## config.mk

```make
export PLATFORM = asap7
export DESIGN_NAME = mem_access_unit
export DESIGN_NICKNAME = d
export VERILOG_FILES = /design/src/rtl/mem_access_unit.sv
export SDC_FILE = /design/constraint.sdc
export NUM_CORES = 1
export LEC_CHECK = 0
export ABC_AREA = 1
export BUFFER_PORTS_ARGS = -buffer_cell BUFx2_ASAP7_75t_R
export CORE_MARGIN = 1.5
export CORE_UTILIZATION = 40
export CORNER = WC
export CTS_CLUSTER_SIZE = 8
export DETAILED_ROUTE_END_ITERATION = 7
export GPL_ROUTABILITY_DRIVEN = 0
export PLACE_DENSITY = 0.72
export SYNTH_ARGS = -nofsm -noshare
export SYNTH_HDL_FRONTEND = slang
export SYNTH_SLANG_ARGS = --single-unit
```

## constraint.sdc

```tcl
# times in ps, capacitances in fF
create_clock -name cpu_clk_50M -period 375 [get_ports cpu_clk_50M]
set_clock_uncertainty 20 [all_clocks]
set_input_delay 37.5 -clock cpu_clk_50M [delete_from_list [all_inputs] [get_ports cpu_clk_50M]]
set_output_delay 37.5 -clock cpu_clk_50M [all_outputs]
set_load 0.5 [all_outputs]
```

## src/rtl/mem_access_unit.sv

```systemverilog
// Multi-cycle data-memory access stage: req/gnt/rvalid bus master with alignment checks and load extension.
// Optional bus timeout watchdog enabled by defining MEM_ACCESS_BUS_TIMEOUT_EN.
module mem_access_unit #(
  parameter int ADDR_W    = 32,
  parameter bit BYTE_SWAP = 1'b1,
  parameter int TIMEOUT   = 16
) (
  input  logic              cpu_clk_50M,
  input  logic              cpu_rst_n,
  input  logic              mem_req_i,
  input  logic              mem_we_i,
  input  logic [1:0]        mem_size_i,
  input  logic              mem_uns_i,
  input  logic [ADDR_W-1:0] mem_addr_i,
  input  logic [31:0]       mem_wdata_i,
  input  logic              flush_i,
  output logic              stall_o,
  output logic              done_o,
  output logic [31:0]       rdata_o,
  output logic              exc_valid_o,
  output logic [4:0]        exc_code_o,
  output logic [ADDR_W-1:0] exc_badvaddr_o,
  output logic              bus_req_o,
  input  logic              bus_gnt_i,
  output logic [ADDR_W-1:0] bus_addr_o,
  output logic [3:0]        bus_be_o,
  output logic              bus_we_o,
  output logic [31:0]       bus_wdata_o,
  input  logic              bus_rvalid_i,
  input  logic [31:0]       bus_rdata_i
);

  typedef enum logic [2:0] {IDLE, REQ, WAIT, DONE, DRAIN} state_t;

  state_t            state_q, state_d;
  logic [ADDR_W-1:0] addr_q;
  logic [3:0]        be_q;
  logic              we_q;
  logic [31:0]       wdata_q;
  logic [1:0]        size_q;
  logic              uns_q;
  logic [31:0]       rdata_q;
  logic              exc_q;
  logic [4:0]        exc_code_q;
  logic [ADDR_W-1:0] badvaddr_q;

  logic              misaligned;
  logic [3:0]        be_calc;
  logic [31:0]       wdata_calc;
  logic [31:0]       load_ext;
  logic              start_acc, start_exc, tmo_exc, capture;
  logic              tmo_hit;

  function automatic logic [31:0] bswap(input logic [31:0] d);
    return {d[7:0], d[15:8], d[23:16], d[31:24]};
  endfunction

  // Size 2'b11 is decoded as word everywhere via size[1].
  always_comb begin
    misaligned = (mem_size_i == 2'b01 && mem_addr_i[0]) ||
                 (mem_size_i[1] && (mem_addr_i[1:0] != 2'b00));
    be_calc    = 4'b1111;
    wdata_calc = BYTE_SWAP ? bswap(mem_wdata_i) : mem_wdata_i;
    if (mem_size_i == 2'b00) begin
      be_calc    = 4'b1000 >> mem_addr_i[1:0];
      wdata_calc = {4{mem_wdata_i[7:0]}};
    end else if (mem_size_i == 2'b01) begin
      be_calc    = mem_addr_i[1] ? 4'b0011 : 4'b1100;
      wdata_calc = BYTE_SWAP ? {2{mem_wdata_i[7:0], mem_wdata_i[15:8]}}
                             : {2{mem_wdata_i[15:0]}};
    end
  end

  always_comb begin
    logic [31:0] r;
    logic [7:0]  b;
    logic [15:0] h;
    r = BYTE_SWAP ? bswap(bus_rdata_i) : bus_rdata_i;
    case (addr_q[1:0])
      2'd0:    b = r[7:0];
      2'd1:    b = r[15:8];
      2'd2:    b = r[23:16];
      default: b = r[31:24];
    endcase
    h = addr_q[1] ? r[31:16] : r[15:0];
    load_ext = r;
    if (size_q == 2'b00)
      load_ext = uns_q ? {24'h0, b} : {{24{b[7]}}, b};
    else if (size_q == 2'b01)
      load_ext = uns_q ? {16'h0, h} : {{16{h[15]}}, h};
  end

`ifdef MEM_ACCESS_BUS_TIMEOUT_EN
  localparam int CNT_W = $clog2(TIMEOUT + 1);
  logic [CNT_W-1:0] tmo_cnt_q;

  always_ff @(posedge cpu_clk_50M or negedge cpu_rst_n) begin
    if (!cpu_rst_n)
      tmo_cnt_q <= '0;
    else if (start_acc)
      tmo_cnt_q <= '0;
    else if (state_q == REQ || state_q == WAIT)
      tmo_cnt_q <= tmo_cnt_q + CNT_W'(1);
  end

  assign tmo_hit = (state_q == REQ || state_q == WAIT) &&
                   (tmo_cnt_q == CNT_W'(TIMEOUT - 1));
`else
  assign tmo_hit = 1'b0;
`endif

  always_comb begin
    state_d     = state_q;
    start_acc   = 1'b0;
    start_exc   = 1'b0;
    tmo_exc     = 1'b0;
    capture     = 1'b0;
    stall_o     = 1'b0;
    done_o      = 1'b0;
    exc_valid_o = 1'b0;
    bus_req_o   = 1'b0;
    case (state_q)
      IDLE: begin
        if (mem_req_i) begin
          if (misaligned) begin
            start_exc = 1'b1;
            stall_o   = 1'b1;
            state_d   = DONE;
          end else if (!flush_i) begin
            start_acc = 1'b1;
            stall_o   = 1'b1;
            state_d   = REQ;
          end
        end
      end
      REQ: begin
        stall_o   = 1'b1;
        bus_req_o = 1'b1;
        if (flush_i)
          state_d = bus_gnt_i ? DRAIN : IDLE;
        else if (bus_gnt_i)
          state_d = WAIT;
        else if (tmo_hit) begin
          tmo_exc = 1'b1;
          state_d = DONE;
        end
      end
      WAIT: begin
        stall_o = 1'b1;
        if (flush_i)
          state_d = bus_rvalid_i ? IDLE : DRAIN;
        else if (bus_rvalid_i) begin
          capture = !we_q;
          state_d = DONE;
        end else if (tmo_hit) begin
          tmo_exc = 1'b1;
          state_d = DONE;
        end
      end
      DRAIN: begin
        stall_o = 1'b1;
        if (bus_rvalid_i)
          state_d = IDLE;
      end
      DONE: begin
        done_o      = !exc_q && !flush_i;
        exc_valid_o = exc_q;
        state_d     = IDLE;
      end
      default: state_d = IDLE;
    endcase
  end

  always_ff @(posedge cpu_clk_50M or negedge cpu_rst_n) begin
    if (!cpu_rst_n)
      state_q <= IDLE;
    else
      state_q <= state_d;
  end

  always_ff @(posedge cpu_clk_50M or negedge cpu_rst_n) begin
    if (!cpu_rst_n) begin
      addr_q     <= '0;
      be_q       <= '0;
      we_q       <= 1'b0;
      wdata_q    <= '0;
      size_q     <= '0;
      uns_q      <= 1'b0;
      rdata_q    <= '0;
      exc_q      <= 1'b0;
      exc_code_q <= '0;
      badvaddr_q <= '0;
    end else begin
      if (start_acc) begin
        addr_q  <= mem_addr_i;
        be_q    <= be_calc;
        we_q    <= mem_we_i;
        wdata_q <= wdata_calc;
        size_q  <= mem_size_i;
        uns_q   <= mem_uns_i;
        exc_q   <= 1'b0;
      end
      if (start_exc) begin
        exc_q      <= 1'b1;
        exc_code_q <= mem_we_i ? 5'h05 : 5'h04;
        badvaddr_q <= mem_addr_i;
      end
      if (tmo_exc) begin
        exc_q      <= 1'b1;
        exc_code_q <= 5'h07;
        badvaddr_q <= addr_q;
      end
      if (capture)
        rdata_q <= load_ext;
    end
  end

  assign rdata_o        = rdata_q;
  assign exc_code_o     = exc_code_q;
  assign exc_badvaddr_o = badvaddr_q;
  assign bus_addr_o     = {addr_q[ADDR_W-1:2], 2'b00};
  assign bus_be_o       = be_q;
  assign bus_we_o       = we_q && (state_q == REQ);
  assign bus_wdata_o    = wdata_q;

endmodule

```

# ---- Word level (Yosys, flattened, before mapping)
# Index checks and enable logic that the tools add are counted.
dict set report totals {
  wordCells 84
  input_bits 106
  output_inout_bits 142
  reg_bits 145
}
dict set report classes {
  n_eq_ne 13
  reduce_logical 16
  n_mux 43
  shifts 1
}
# cell n
set op_table {}
lappend op_table {{$mux W32} 5}
lappend op_table {{$mux W16} 2}
lappend op_table {{$mux W3} 10}
lappend op_table {{$mux W24} 1}
lappend op_table {{$pmux W8 S3} 1}
lappend op_table {{$mux W1} 18}
lappend op_table {{$mux W4} 3}
lappend op_table {{$pmux W3 S4} 1}
lappend op_table {{$ne A3 B3 Y1 const B} 3}
lappend op_table {{$eq A2 B1 Y1 const B} 3}
lappend op_table {{$eq A3 B2 Y1 const B} 2}
lappend op_table {{$logic_not A2 Y1} 3}
lappend op_table {{$mux W5} 1}
lappend op_table {{$reduce_and A5 Y1} 1}
lappend op_table {{$logic_and A1 B1 Y1} 4}
lappend op_table {{$ne A2 B2 Y1 const B} 2}
lappend op_table {{$reduce_bool A2 Y1} 2}
lappend op_table {{$shr A4 B2 Y4 const A} 1}
lappend op_table {{$eq A3 B1 Y1 const B} 1}
lappend op_table {{$eq A3 B3 Y1 const B} 1}
lappend op_table {{$logic_not A1 Y1} 3}
lappend op_table {{$logic_not A3 Y1} 1}
lappend op_table {{$reduce_or A3 Y1} 1}
lappend op_table {{$eq A2 B2 Y1 const B} 1}
lappend op_table {{2 further kinds} 2}

# ---- Longest topological paths before layout
# Gate-level depths: netlist of the first run.
dict set report depth {
  depth_word 8
  depth_mapped 9
  depth_no_buf 7
}

# ---- Worst setup path after synthesis of the first run
# OpenSTA, ideal clock, no wires.
dict set report synth_timing {
  path_type {register -> register}
  from {register size_q[1]}
  to {register rdata_q[7], in the netlist rdata_o[7]}
  arrival_time_ps 358.1
  path_slack_ps -39.4
  n_path_buf 1
  setup_time_ps 36.4
  required_time_ps 318.6
  path_stages_with_launch 8
  synth_period_minus_slack_ps 414.4
  cell_sequence {DFFASRHQNx1 INVx2 NOR2x2 NAND2x1 BUFx6f OA21x2 OAI21x1 AOI21x1}
}
dict set report synth_via {
  elab_chain_cells 3
  word_cells_on_any_way 4
  cone_classes {eq/ne (1); mux (2); reduce/logical (1)}
}
# element line
set synth_lines {}
lappend synth_lines {{from (decl)} 40} ;# logic [1:0] size_q;
lappend synth_lines {{from (signal assigned)} 199} ;# size_q <= mem_size_i;
lappend synth_lines {{$eq A2 B1 Y1} 89} ;# else if (size_q == 2'b01)
lappend synth_lines {{$mux W32} 89}
lappend synth_lines {{$mux W32 (*)} 87} ;# if (size_q == 2'b00)
lappend synth_lines {{to (signal assigned)} 214} ;# rdata_q <= load_ext;
lappend synth_lines {{to (decl)} 42} ;# logic [31:0] rdata_q;
# Mark *: on every way between the ends. The rest lies on a longest branch, timed or not.
# A chain may end at the register's enable or synchronous reset.

# ---- Worst setup path in the final report of the first run
dict set report layout_timing {
  from {register state_q[2]}
  to {output stall_o}
}
dict set report layout_via {
  elab_chain_cells 3
  word_cells_on_any_way 6
  cone_classes {eq/ne (3); mux (1); reduce/logical (2)}
}
# element line
set layout_lines {}
lappend layout_lines {{from (decl)} 35} ;# state_t state_q, state_d;
lappend layout_lines {{from (signal assigned)} 178} ;# state_q <= state_d;
lappend layout_lines {{$eq A3 B1 Y1, or another cell as far along} 122} ;# case (state_q)
lappend layout_lines {{$reduce_or A3 Y1 (no line)} --}
lappend layout_lines {{$pmux W1 S2 (*)} 122}
lappend layout_lines {{to (decl)} 17} ;# output logic stall_o,
# Marked as above.

==> results of run 1 <==
-- sequential cells by signal, summed over array words and instances, names as in the netlist --
name / count
addr_q: 32
bus_wdata_o: 32
exc_badvaddr_o: 32
rdata_o: 32
bus_be_o: 4
state_q: 3
exc_code_o: 2
size_q: 2
exc_q: 1
uns_q: 1
we_q: 1
-- stage by stage --
stage	hold WS, ps	worst slack, ps	setup TNS, ps	total power, mW
after floorplan	-10.75	-19.71	-1844	1.410
after global placement	39.69	-28.92	-2787	1.692
after detailed placement	41.01	-33.89	-3377	1.703
final	5.746	-137.4	-11543	2.243
after CTS	-9.390	-131.7	-8107	2.123
after global routing	-0.3693	-156.9	-13397	2.320
-- routing by layer --
metal	routed length [um]	up-vias	share of wire
M1	-	3986	-
M4	484	177	0.13
M5	173	0	0.046
M7	0	-	0
M3	1930	900	0.51
M2	1186	5820	0.31
M6	0	0	0
-- layout make-up --
class,instances,area [sq um],share of cell area
inverter,155,7.057,0.03844
tie,147,6.430,0.03503
timing repair buffer,664,56.70,0.3089
clock buffer,23,4.418,0.02407
sequential,142,53.83,0.2932
multi-input combinational,469,50.84,0.2770
clock inverter,8,0.6707,0.003654
tap,124,3.616,0.01970
-- cell families after synthesis --
group	after synthesis	share of synthesized area
DFF	142	0.4663
AOI/OAI and AO/OA	256	0.2395
buffers and inverters	234	0.1236
other	2	0.0007578
and+or+nand+nor	212	0.1699
-- where the power goes --
group / total (mW) / leakage [nW] / switching [mW] / internal [mW]
clock: 0.338 / 100 / 0.142 / 0.197
combinational: 1.15 / 1700 / 0.508 / 0.636
sequential: 0.759 / 348 / 0.145 / 0.614
total: 2.24 / 2140 / 0.795 / 1.45
-- critical path, cell delays in order, from the launching register on --
cell	delay, ps
DFFASRHQNx1	119
NAND2x1	40
BUFx3	35
NOR2x1	18
OR3x1	47
OR3x1	44
BUFx3	29
-- synth_stat cells --
cell	number	area, sq um
AOI211x1	24	4.199
INVx2	6	0.3499
AO22x1	3	0.3937
AOI21x1	49	5.715
BUFx2	47	3.426
BUFx3	11	0.9623
NAND3x1	2	0.3208
OAI21x1	17	1.983
TIELOx1	1	0.04374
AND5x1	1	0.1166
BUFx4f	3	0.3499
BUFx6f	18	2.624
NAND2x1	14	1.225
AND2x2	54	4.724
DFFASRHQNx1	142	53.83
AO21x1	133	11.63
AND3x1	10	0.8748
NOR2x2	5	0.7290
OR3x1	2	0.1750
INVx4	1	0.08748
NOR2x1	115	10.06
AOI22x1	15	2.187
OA21x2	15	1.531
NAND3x2	1	0.2916
AND4x1	2	0.2041
AND2x4	1	0.1458
INVx1	148	6.474
TIEHIx1	1	0.04374
NAND2x2	4	0.5832
NOR3x1	1	0.1604
-- final timing paths --
kind                                           start                            end  slack, ps  depth (start not counted)
max                           state_q[2]$_DFFE_PN0P_                        stall_o       -137                          6
min                                    mem_addr_i[6]  exc_badvaddr_o[6]$_DFFE_PN0P_          6                          5
max reg2reg                   state_q[0]$_DFFE_PN0P_    bus_wdata_o[22]$_DFFE_PN0P_       -101                         11
min reg2reg                exc_code_o[2]$_DFFE_PN0P_      exc_code_o[2]$_DFFE_PN0P_         60                          1
max in group asynchronous                  cpu_rst_n  exc_badvaddr_o[8]$_DFFE_PN0P_        179                          7
min in group asynchronous                  cpu_rst_n         addr_q[18]$_DFFE_PN0P_         10                          6
-- what timing repair did --
| action | CTS | global route |
|---|---|---|
| gates cloned | 15 | 13 |
| endpoints found under the hold margin | 256 | 18 |
| endpoints found under the setup margin | 145 | 146 |
| pin swaps | 7 | 16 |
| setup buffers | 15 | 16 |
| hold buffers | 283 | 13 |
==> impl_metrics.py, run 1 <==
metrics = {
    "sta": {
        "maxSlewViolCount": 0,
        "tightest_slew_ps": 184.0,
        "maxSlewHeadroom": 0.4250,
        "fin_crit_ps": 512.4,
        "rsz0062_at_grt": "yes",
        "fmax_mhz": 1951,
        "setup_violations": 146,
        "hold_violations": 0,
        "worst_slack_ps": -137.4,
        "period_share": 1.367,
    },
    "cts": {
        "htree_levels": 4,
        "cts_tree": "built",
        "cts.clk_slew.worst_paths_ps": 23,
        "numClockSinks": 142,
        "cts-buffers-inserted": 17,
        "cts_buffer_depth": 2,
        "root_buffer": "BUFx4",
        "insertion_delay_ps": 124,
    },
    "critical_path": {
        "cp_max_fo": 3,
        "crit_type": "flop to output port",
        "critPathArrivalTime_ps": 455,
        "startpoint_type": "flop",
        "crit_path_end_kind": "output port",
        "cp_data_required_time_ps": 318,
    },
    "final_layout": {
        "syn2layout_area_growth_pct": 59.01,
        "finish.utilization": 0.6467,
        "layout_commonest_cell": "BUFx2",
        "fill_cells": 1241,
        "finalNonFillerCells": 1732,
        "nets": 1702,
        "drive_above_1_share": 0.5224,
        "n_antenna_cell": 0,
        "mostFrequentLayoutCells": "567 x BUFx2, 146 x INVx1, 142 x DFFASRHQNx1, 142 x TIEHIx1, 133 x AO21x1",
        "postLayoutCellArea_sq_um": 183.6,
    },
    "synthesis": {
        "ys_ff_latch": 142,
        "synth_area_per_cell_sq_um": 0.1365,
        "synth_cell_types": 30,
        "yosysWarnings": 1,
        "synth_area_sq_um": 115.4,
        "syn_inst": 846,
        "ys_seq_area_frac": 0.4663,
    },
    "power": {
        "power.leakage_nw": 2145,
        "peakVddDrop_mv": 5.084,
        "p_per_area_nw_per_um2": 12220,
    },
    "global_routing": {
        "grt-ovfl-total": 0,
        "grt_pass1_wl_um": 5462,
        "grtUsagem3": 0.2258,
        "gr-usage-all-layers": 0.1065,
        "grt_use_m2": 0.2171,
        "busiest_layer": "M3",
        "grt_max_degree": 27,
        "grt_pass1_vias": 10101,
        "grt_use_m4": 0.03971,
    },
    "status": {
        "outcome": "finished, violations left",
        "violations": "setup timing",
    },
    "floorplanning": {
        "die_w_um": 19.99,
        "core_area_sq_um": 283.8,
        "rows": 62,
        "die_area_sq_um": 399.5,
        "fp.dieH_um": 19.99,
        "start_util": 0.4067,
        "io-pin-count": 248,
    },
    "drt": {
        "firstDrtPassIters": 4,
        "via_per_inst": 6.283,
        "post-route-drc-count": 0,
        "drt_iter0_markers": 165,
        "ant_nets": 0,
        "routed_wl_um": 3774,
        "wl_per_cell_um": 2.179,
        "via_count": 10883,
    },
    "hold_path": {
        "hold_path_class": "primary input to flop",
    },
    "placement": {
        "io_buffers": 242,
        "post_dp_cell_area_sq_um": 142.9,
        "placedCellCount": 1350,
        "place_hpwl_um": 2268,
    },
    "job": {
        "drv_cap": 0,
    },
}
Power figures use the tool's default switching activity.
==> run 2: changes to the inputs <==
--- a/config.mk
+++ b/config.mk
@@ -12,2 +12,3 @@
 export CORNER = WC
+export CTS_CLUSTER_DIAMETER = 30
 export CTS_CLUSTER_SIZE = 8
==> constraint.sdc (replaced) <==
# times in ps, capacitances in fF
create_clock -name cpu_clk_50M -period 375 [get_ports cpu_clk_50M]
set_clock_uncertainty 20 [all_clocks]
set_input_delay 18.75 -clock cpu_clk_50M [delete_from_list [all_inputs] [get_ports cpu_clk_50M]]
set_output_delay 18.75 -clock cpu_clk_50M [all_outputs]
set_load 0.5 [all_outputs]
==> impl_metrics.py, run 2 (synthesis gave the netlist of run 1 again) <==
metrics = {
    "status": {
        "outcome": "finished, violations left",
        "violations": "setup timing",
    },
    "sta": {
        "fmax_mhz": 2000,
        "maxSlewHeadroom": 0.3567,
        "setup_violations": 146,
        "maxSlewViolCount": 0,
        "rsz0062_at_grt": "yes",
        "hold_violations": 0,
        "fin_crit_ps": 500.1,
        "period_share": 1.333,
        "tightest_slew_ps": 205.9,
        "worst_slack_ps": -125.1,
    },
    "floorplanning": {
        "rows": 62,
        "die_area_sq_um": 399.5,
        "die_w_um": 19.99,
        "fp.dieH_um": 19.99,
        "io-pin-count": 248,
        "core_area_sq_um": 283.8,
        "start_util": 0.4067,
    },
    "power": {
        "p_clk_frac": 0.149,
        "internal_power_mw": 1.445,
        "comb_power_share": 0.514,
        "p_total_mw": 2.280,
        "power.leakage_nw": 2236,
        "p_per_area_nw_per_um2": 11970,
        "peakVddDrop_mv": 5.429,
        "power_switching_uw": 832.4,
        "seq_power_share": 0.337,
        "p_sw_frac": 0.3652,
    },
    "cts": {
        "cts_tree": "built",
        "insertion_delay_ps": 125,
        "cts.clk_slew.worst_paths_ps": 25,
        "cts-buffers-inserted": 17,
        "htree_levels": 4,
        "numClockSinks": 142,
        "cts_buffer_depth": 2,
        "root_buffer": "BUFx4",
    },
    "final_layout": {
        "syn2layout_area_growth_pct": 64.99,
        "drive_above_1_share": 0.5546,
        "postLayoutCellArea_sq_um": 190.5,
        "n_antenna_cell": 0,
        "layout_commonest_cell": "BUFx2",
        "finalNonFillerCells": 1810,
        "nets": 1779,
        "mostFrequentLayoutCells": "649 x BUFx2, 146 x INVx1, 142 x DFFASRHQNx1, 142 x TIEHIx1, 133 x AO21x1",
    },
    "global_routing": {
        "grt_pass1_wl_um": 5498,
        "gr-usage-all-layers": 0.1069,
        "grt-ovfl-total": 0,
        "grt_pass1_vias": 10171,
        "grt_max_degree": 66,
    },
    "drt": {
        "ant_nets": 0,
        "routed_wl_um": 3926,
        "wl_per_cell_um": 2.169,
        "post-route-drc-count": 0,
        "via_per_inst": 6.266,
        "via_count": 11342,
        "m3RoutedLength_um": 2054,
        "wl_m4_um": 479,
        "firstDrtPassIters": 4,
        "wl_m2_um": 1213,
        "drt_iter0_markers": 255,
    },
    "hold_path": {
        "hold_depth": 6,
        "hold_path.startpoint": "bus_rdata_i[11]",
        "holdPathEnd": "rdata_o[19]$_DFFE_PN0P_",
        "hold_path_class": "primary input to flop",
    },
    "critical_path": {
        "cp_max_fo": 5,
        "crit_type": "flop to output port",
        "worstReg2RegEnd": "bus_wdata_o[27]$_DFFE_PN0P_",
        "path_cells": "BUFx3 > AND3x4 > OR3x1 > OR3x1 > BUFx3",
        "critPathTopFamily": "simple AND/OR/NAND/NOR gates",
        "critPathArrivalTime_ps": 461,
        "slowest_stage": "DFFASRHQNx1",
        "crit_path_end_kind": "output port",
        "cpPeakStageDelay_ps": 120,
        "reg2reg_slack_ps": -78,
        "cp_num_cells": 5,
        "cp_data_required_time_ps": 336,
        "reg2reg_depth": 9,
        "crit_buf_inv": 2,
        "startpoint_type": "flop",
        "reg2reg_from": "state_q[2]$_DFFE_PN0P_",
    },
    "placement": {
        "place_hpwl_um": 2285,
        "io_buffers": 242,
        "placedCellCount": 1346,
        "place_ws_ps": -40.53,
        "post_dp_cell_area_sq_um": 142.7,
    },
    "job": {
        "drv_cap": 0,
    },
}
==> run 2: cell count changes in the layout (fill, tap and decap cells not counted), moves of 3 or more <==
cell and delta:
BUFx2 +82, NOR2x1 -16, NOR2x2 +15, BUFx8 -6
BUFx6f -5, BUFx3 -4, BUFx4 +3, INVx5 +3
==> run 2: what timing repair did <==
action                                 in CTS  in global routing
cloned                                     23                  6
setup endpoints to repair                 144                145
endpoints found under the hold margin     283                 54
setup buffers                              20                  9
hold buffers                              287                 92
pin swaps                                  12                  7
==> run 2: through the flow <==
| stage | hold slack (ps) | utilization | TNS (ps) |
|---|---|---|---|
| 3_3_place_gp | 27.74 | 0.5027 | -2627 |
| 4_1_cts | -55.64 | 0.6244 | -8112 |
| 5_1_grt | 0.3995 | 0.6711 | -10521 |
| 6_report | 1.661 | 0.6711 | -8690 |
| 2_1_floorplan | -29.50 | - | -1835 |
| 3_5_place_dp | 27.25 | 0.5027 | -3373 |
==> run 2: final cells by class <==
| type | instances | area, sq um |
|---|---|---|
| fill | 1246 | 93.37 |
| multi-input combinational | 469 | 51.90 |
| clock buffer | 19 | 3.776 |
| sequential | 142 | 53.83 |
| timing repair buffer | 741 | 62.31 |
| clock inverter | 13 | 1.487 |
| inverter | 155 | 7.115 |
| tie | 147 | 6.430 |
| tap | 124 | 3.616 |
==> run 2: tightest hold or removal path: cells and delay by family <==
kind	cells	cell delay (ps)
AOI/OAI and AO/OA	2	42
buffers and inverters	4	112
==> run 2: worst max-delay path by stage <==
stage                                         end                   start
after floorplan           rdata_o[26]$_DFFE_PN0P_   size_q[1]$_DFFE_PN0P_
after global placement    rdata_o[24]$_DFFE_PN0P_  state_q[0]$_DFFE_PN0P_
after detailed placement  rdata_o[24]$_DFFE_PN0P_  state_q[0]$_DFFE_PN0P_
after CTS                                 stall_o  state_q[2]$_DFFE_PN0P_
after global routing                      stall_o  state_q[2]$_DFFE_PN0P_
final                                     stall_o  state_q[2]$_DFFE_PN0P_
==> run 2: layer usage <==
layer / part of all wire / vias to the layer above / global-route usage
M1: - / 4140 / -
M2: 0.31 / 6091 / 0.2233
M3: 0.52 / 929 / 0.2240
M4: 0.12 / 182 / 0.04067
M5: 0.046 / 0 / 0.03271
M6: 0 / 0 / 0
M7: 0 / - / 0
==> run 2: power by group through the flow <==
stage	sequential (mW)	clock (mW)	combinational, mW
detailed placement	0.740	0	0.958
global placement	0.740	0	0.947
finish	0.769	0.340	1.17
global route	0.777	0.353	1.23
CTS	0.735	0.340	1.07
floorplan	0.723	0	0.687
==> run 3: changes to the inputs <==
SKIP_LAST_GASP = 1   (was unset)
TNS_END_PERCENT = 1   (was unset)
==> impl_metrics.py, run 3 (synthesis gave the netlist of run 1 again) <==
metrics = {
    "sta": {
        "maxSlewHeadroom": 0.5619,
        "fin_crit_ps": 504.2,
        "hold_violations": 0,
        "fin_tns_setup_ps": -7063,
        "rsz0062_at_grt": "yes",
        "maxSlewViolCount": 0,
        "fmax_mhz": 1983,
        "tightest_slew_ps": 140.2,
        "worst_slack_ps": -129.2,
        "period_share": 1.345,
        "setup_violations": 143,
    },
    "cts": {
        "insertion_delay_ps": 125,
        "htree_levels": 4,
        "cts.clk_slew.worst_paths_ps": 23,
        "cts-buffers-inserted": 17,
        "cts_buffer_depth": 2,
        "numClockSinks": 142,
        "cts_tree": "built",
        "root_buffer": "BUFx4",
    },
    "global_routing": {
        "gr-usage-all-layers": 0.09690,
        "grt_max_degree": 44,
        "grt_pass1_wl_um": 5022,
        "grt_pass1_vias": 9561,
        "grt-ovfl-total": 0,
    },
    "status": {
        "violations": "setup timing",
        "outcome": "finished, violations left",
    },
    "placement": {
        "place_hpwl_um": 2237,
        "placedCellCount": 1346,
        "io_buffers": 242,
        "place_ws_ps": -38.39,
    },
    "hold_path": {
        "hold_path_class": "primary input to flop",
    },
    "floorplanning": {
        "core_area_sq_um": 283.8,
        "rows": 62,
        "start_util": 0.4067,
        "die_w_um": 19.99,
        "fp.dieH_um": 19.99,
        "io-pin-count": 248,
        "die_area_sq_um": 399.5,
    },
    "drt": {
        "routed_wl_um": 3517,
        "via_per_inst": 6.090,
        "wl_per_cell_um": 1.988,
        "drt_iter0_markers": 243,
        "post-route-drc-count": 0,
        "via_count": 10773,
        "firstDrtPassIters": 4,
        "ant_nets": 0,
    },
    "final_layout": {
        "mostFrequentLayoutCells": "666 x BUFx2, 147 x INVx1, 142 x DFFASRHQNx1, 142 x TIEHIx1, 133 x AO21x1",
        "layout_commonest_cell": "BUFx2",
        "finish.utilization": 0.6218,
        "drive_above_1_share": 0.5009,
        "regArea_sq_um": 53.83,
        "multiInputGateArea_sq_um": 47.39,
        "nets": 1738,
        "fill_cells": 1272,
        "finalNonFillerCells": 1769,
        "n_antenna_cell": 0,
        "syn2layout_area_growth_pct": 52.89,
    },
    "power": {
        "peakVddDrop_mv": 5.067,
        "power.leakage_nw": 1790,
        "p_per_area_nw_per_um2": 12050,
    },
    "critical_path": {
        "startpoint_type": "flop",
        "cp_data_required_time_ps": 336,
        "crit_type": "flop to output port",
        "critPathArrivalTime_ps": 465,
        "cp_max_fo": 3,
        "crit_path_end_kind": "output port",
    },
    "job": {
        "drv_cap": 0,
    },
}
[run 3: changes by cell type in the layout (fill, tap and decap cells not counted), moves of 3 or more]
cell / previous run / this run
BUFx2: 649 / 666
BUFx4: 4 / 1
NOR2x2: 73 / 5
BUFx6f: 40 / 23
BUFx4f: 4 / 0
BUFx3: 19 / 12
BUFx12f: 25 / 0
INVx3: 6 / 2
NOR2x1: 47 / 115
[run 3: path summary, 6_finish.rpt]
check	startpoint	end	slack (ps)	depth (start not counted)
max in group asynchronous	cpu_rst_n	exc_badvaddr_o[2]$_DFFE_PN0P_	259	7
worst max-delay path	state_q[0]$_DFFE_PN0P_	stall_o	-129	7
worst min-delay path	bus_rdata_i[9]	rdata_o[17]$_DFFE_PN0P_	6	6
min in group asynchronous	cpu_rst_n	addr_q[18]$_DFFE_PN0P_	14	7
worst max register to register	state_q[0]$_DFFE_PN0P_	rdata_o[24]$_DFFE_PN0P_	-81	9
worst min register to register	rdata_o[22]$_DFFE_PN0P_	rdata_o[22]$_DFFE_PN0P_	84	2
[run 3: through the flow]
step	hold WS (ps)	power (mW)	area, sq um
floorplan	-29.50	1.399	121.9
global placement	15.56	1.686	142.4
detailed placement	15.96	1.695	142.4
CTS	-63.85	2.100	168.5
global route	1.404	2.208	176.5
finish	5.535	2.128	176.5
[run 3: critical path, cell delays in order (launching register included)]
cell         delay (ps)
DFFASRHQNx1         110
BUFx3                47
NAND2x2              17
BUFx3                28
NOR2x1               16
OR3x1                50
OR3x1                44
BUFx3                29
[run 3: where the power goes]
group	internal, mW	switching [mW]	total (mW)
clock	0.202	0.149	0.351
combinational	0.558	0.479	1.04
sequential	0.613	0.125	0.739
[run 3: area by class of cell]
class | instances | share of cell area
Clock buffer | 23 | 0.02511
Clock inverter | 9 | 0.004956
Timing Repair Buffer | 701 | 0.3003
Tie cell | 147 | 0.03643
Tap cell | 124 | 0.02049
Multi-Input combinational cell | 468 | 0.2685
Inverter | 155 | 0.03932
Sequential cell | 142 | 0.3050
[run 3: routing by layer]
layer / vias up / routed length, um / global-route usage
M7: - / 0 / 0
M6: 0 / 0 / 0
M5: 2 / 180 / 0.03371
M4: 165 / 421 / 0.04297
M3: 822 / 1796 / 0.1978
M2: 5726 / 1118 / 0.1993
M1: 4058 / - / -
[run 3: what timing repair did]
action                                  4_1_cts  5_1_grt
endpoints found under the hold margin       283       58
pin swaps                                     2        3
endpoints found under the setup margin      146      146
setup buffers                                 4        3
hold buffers                                277      107
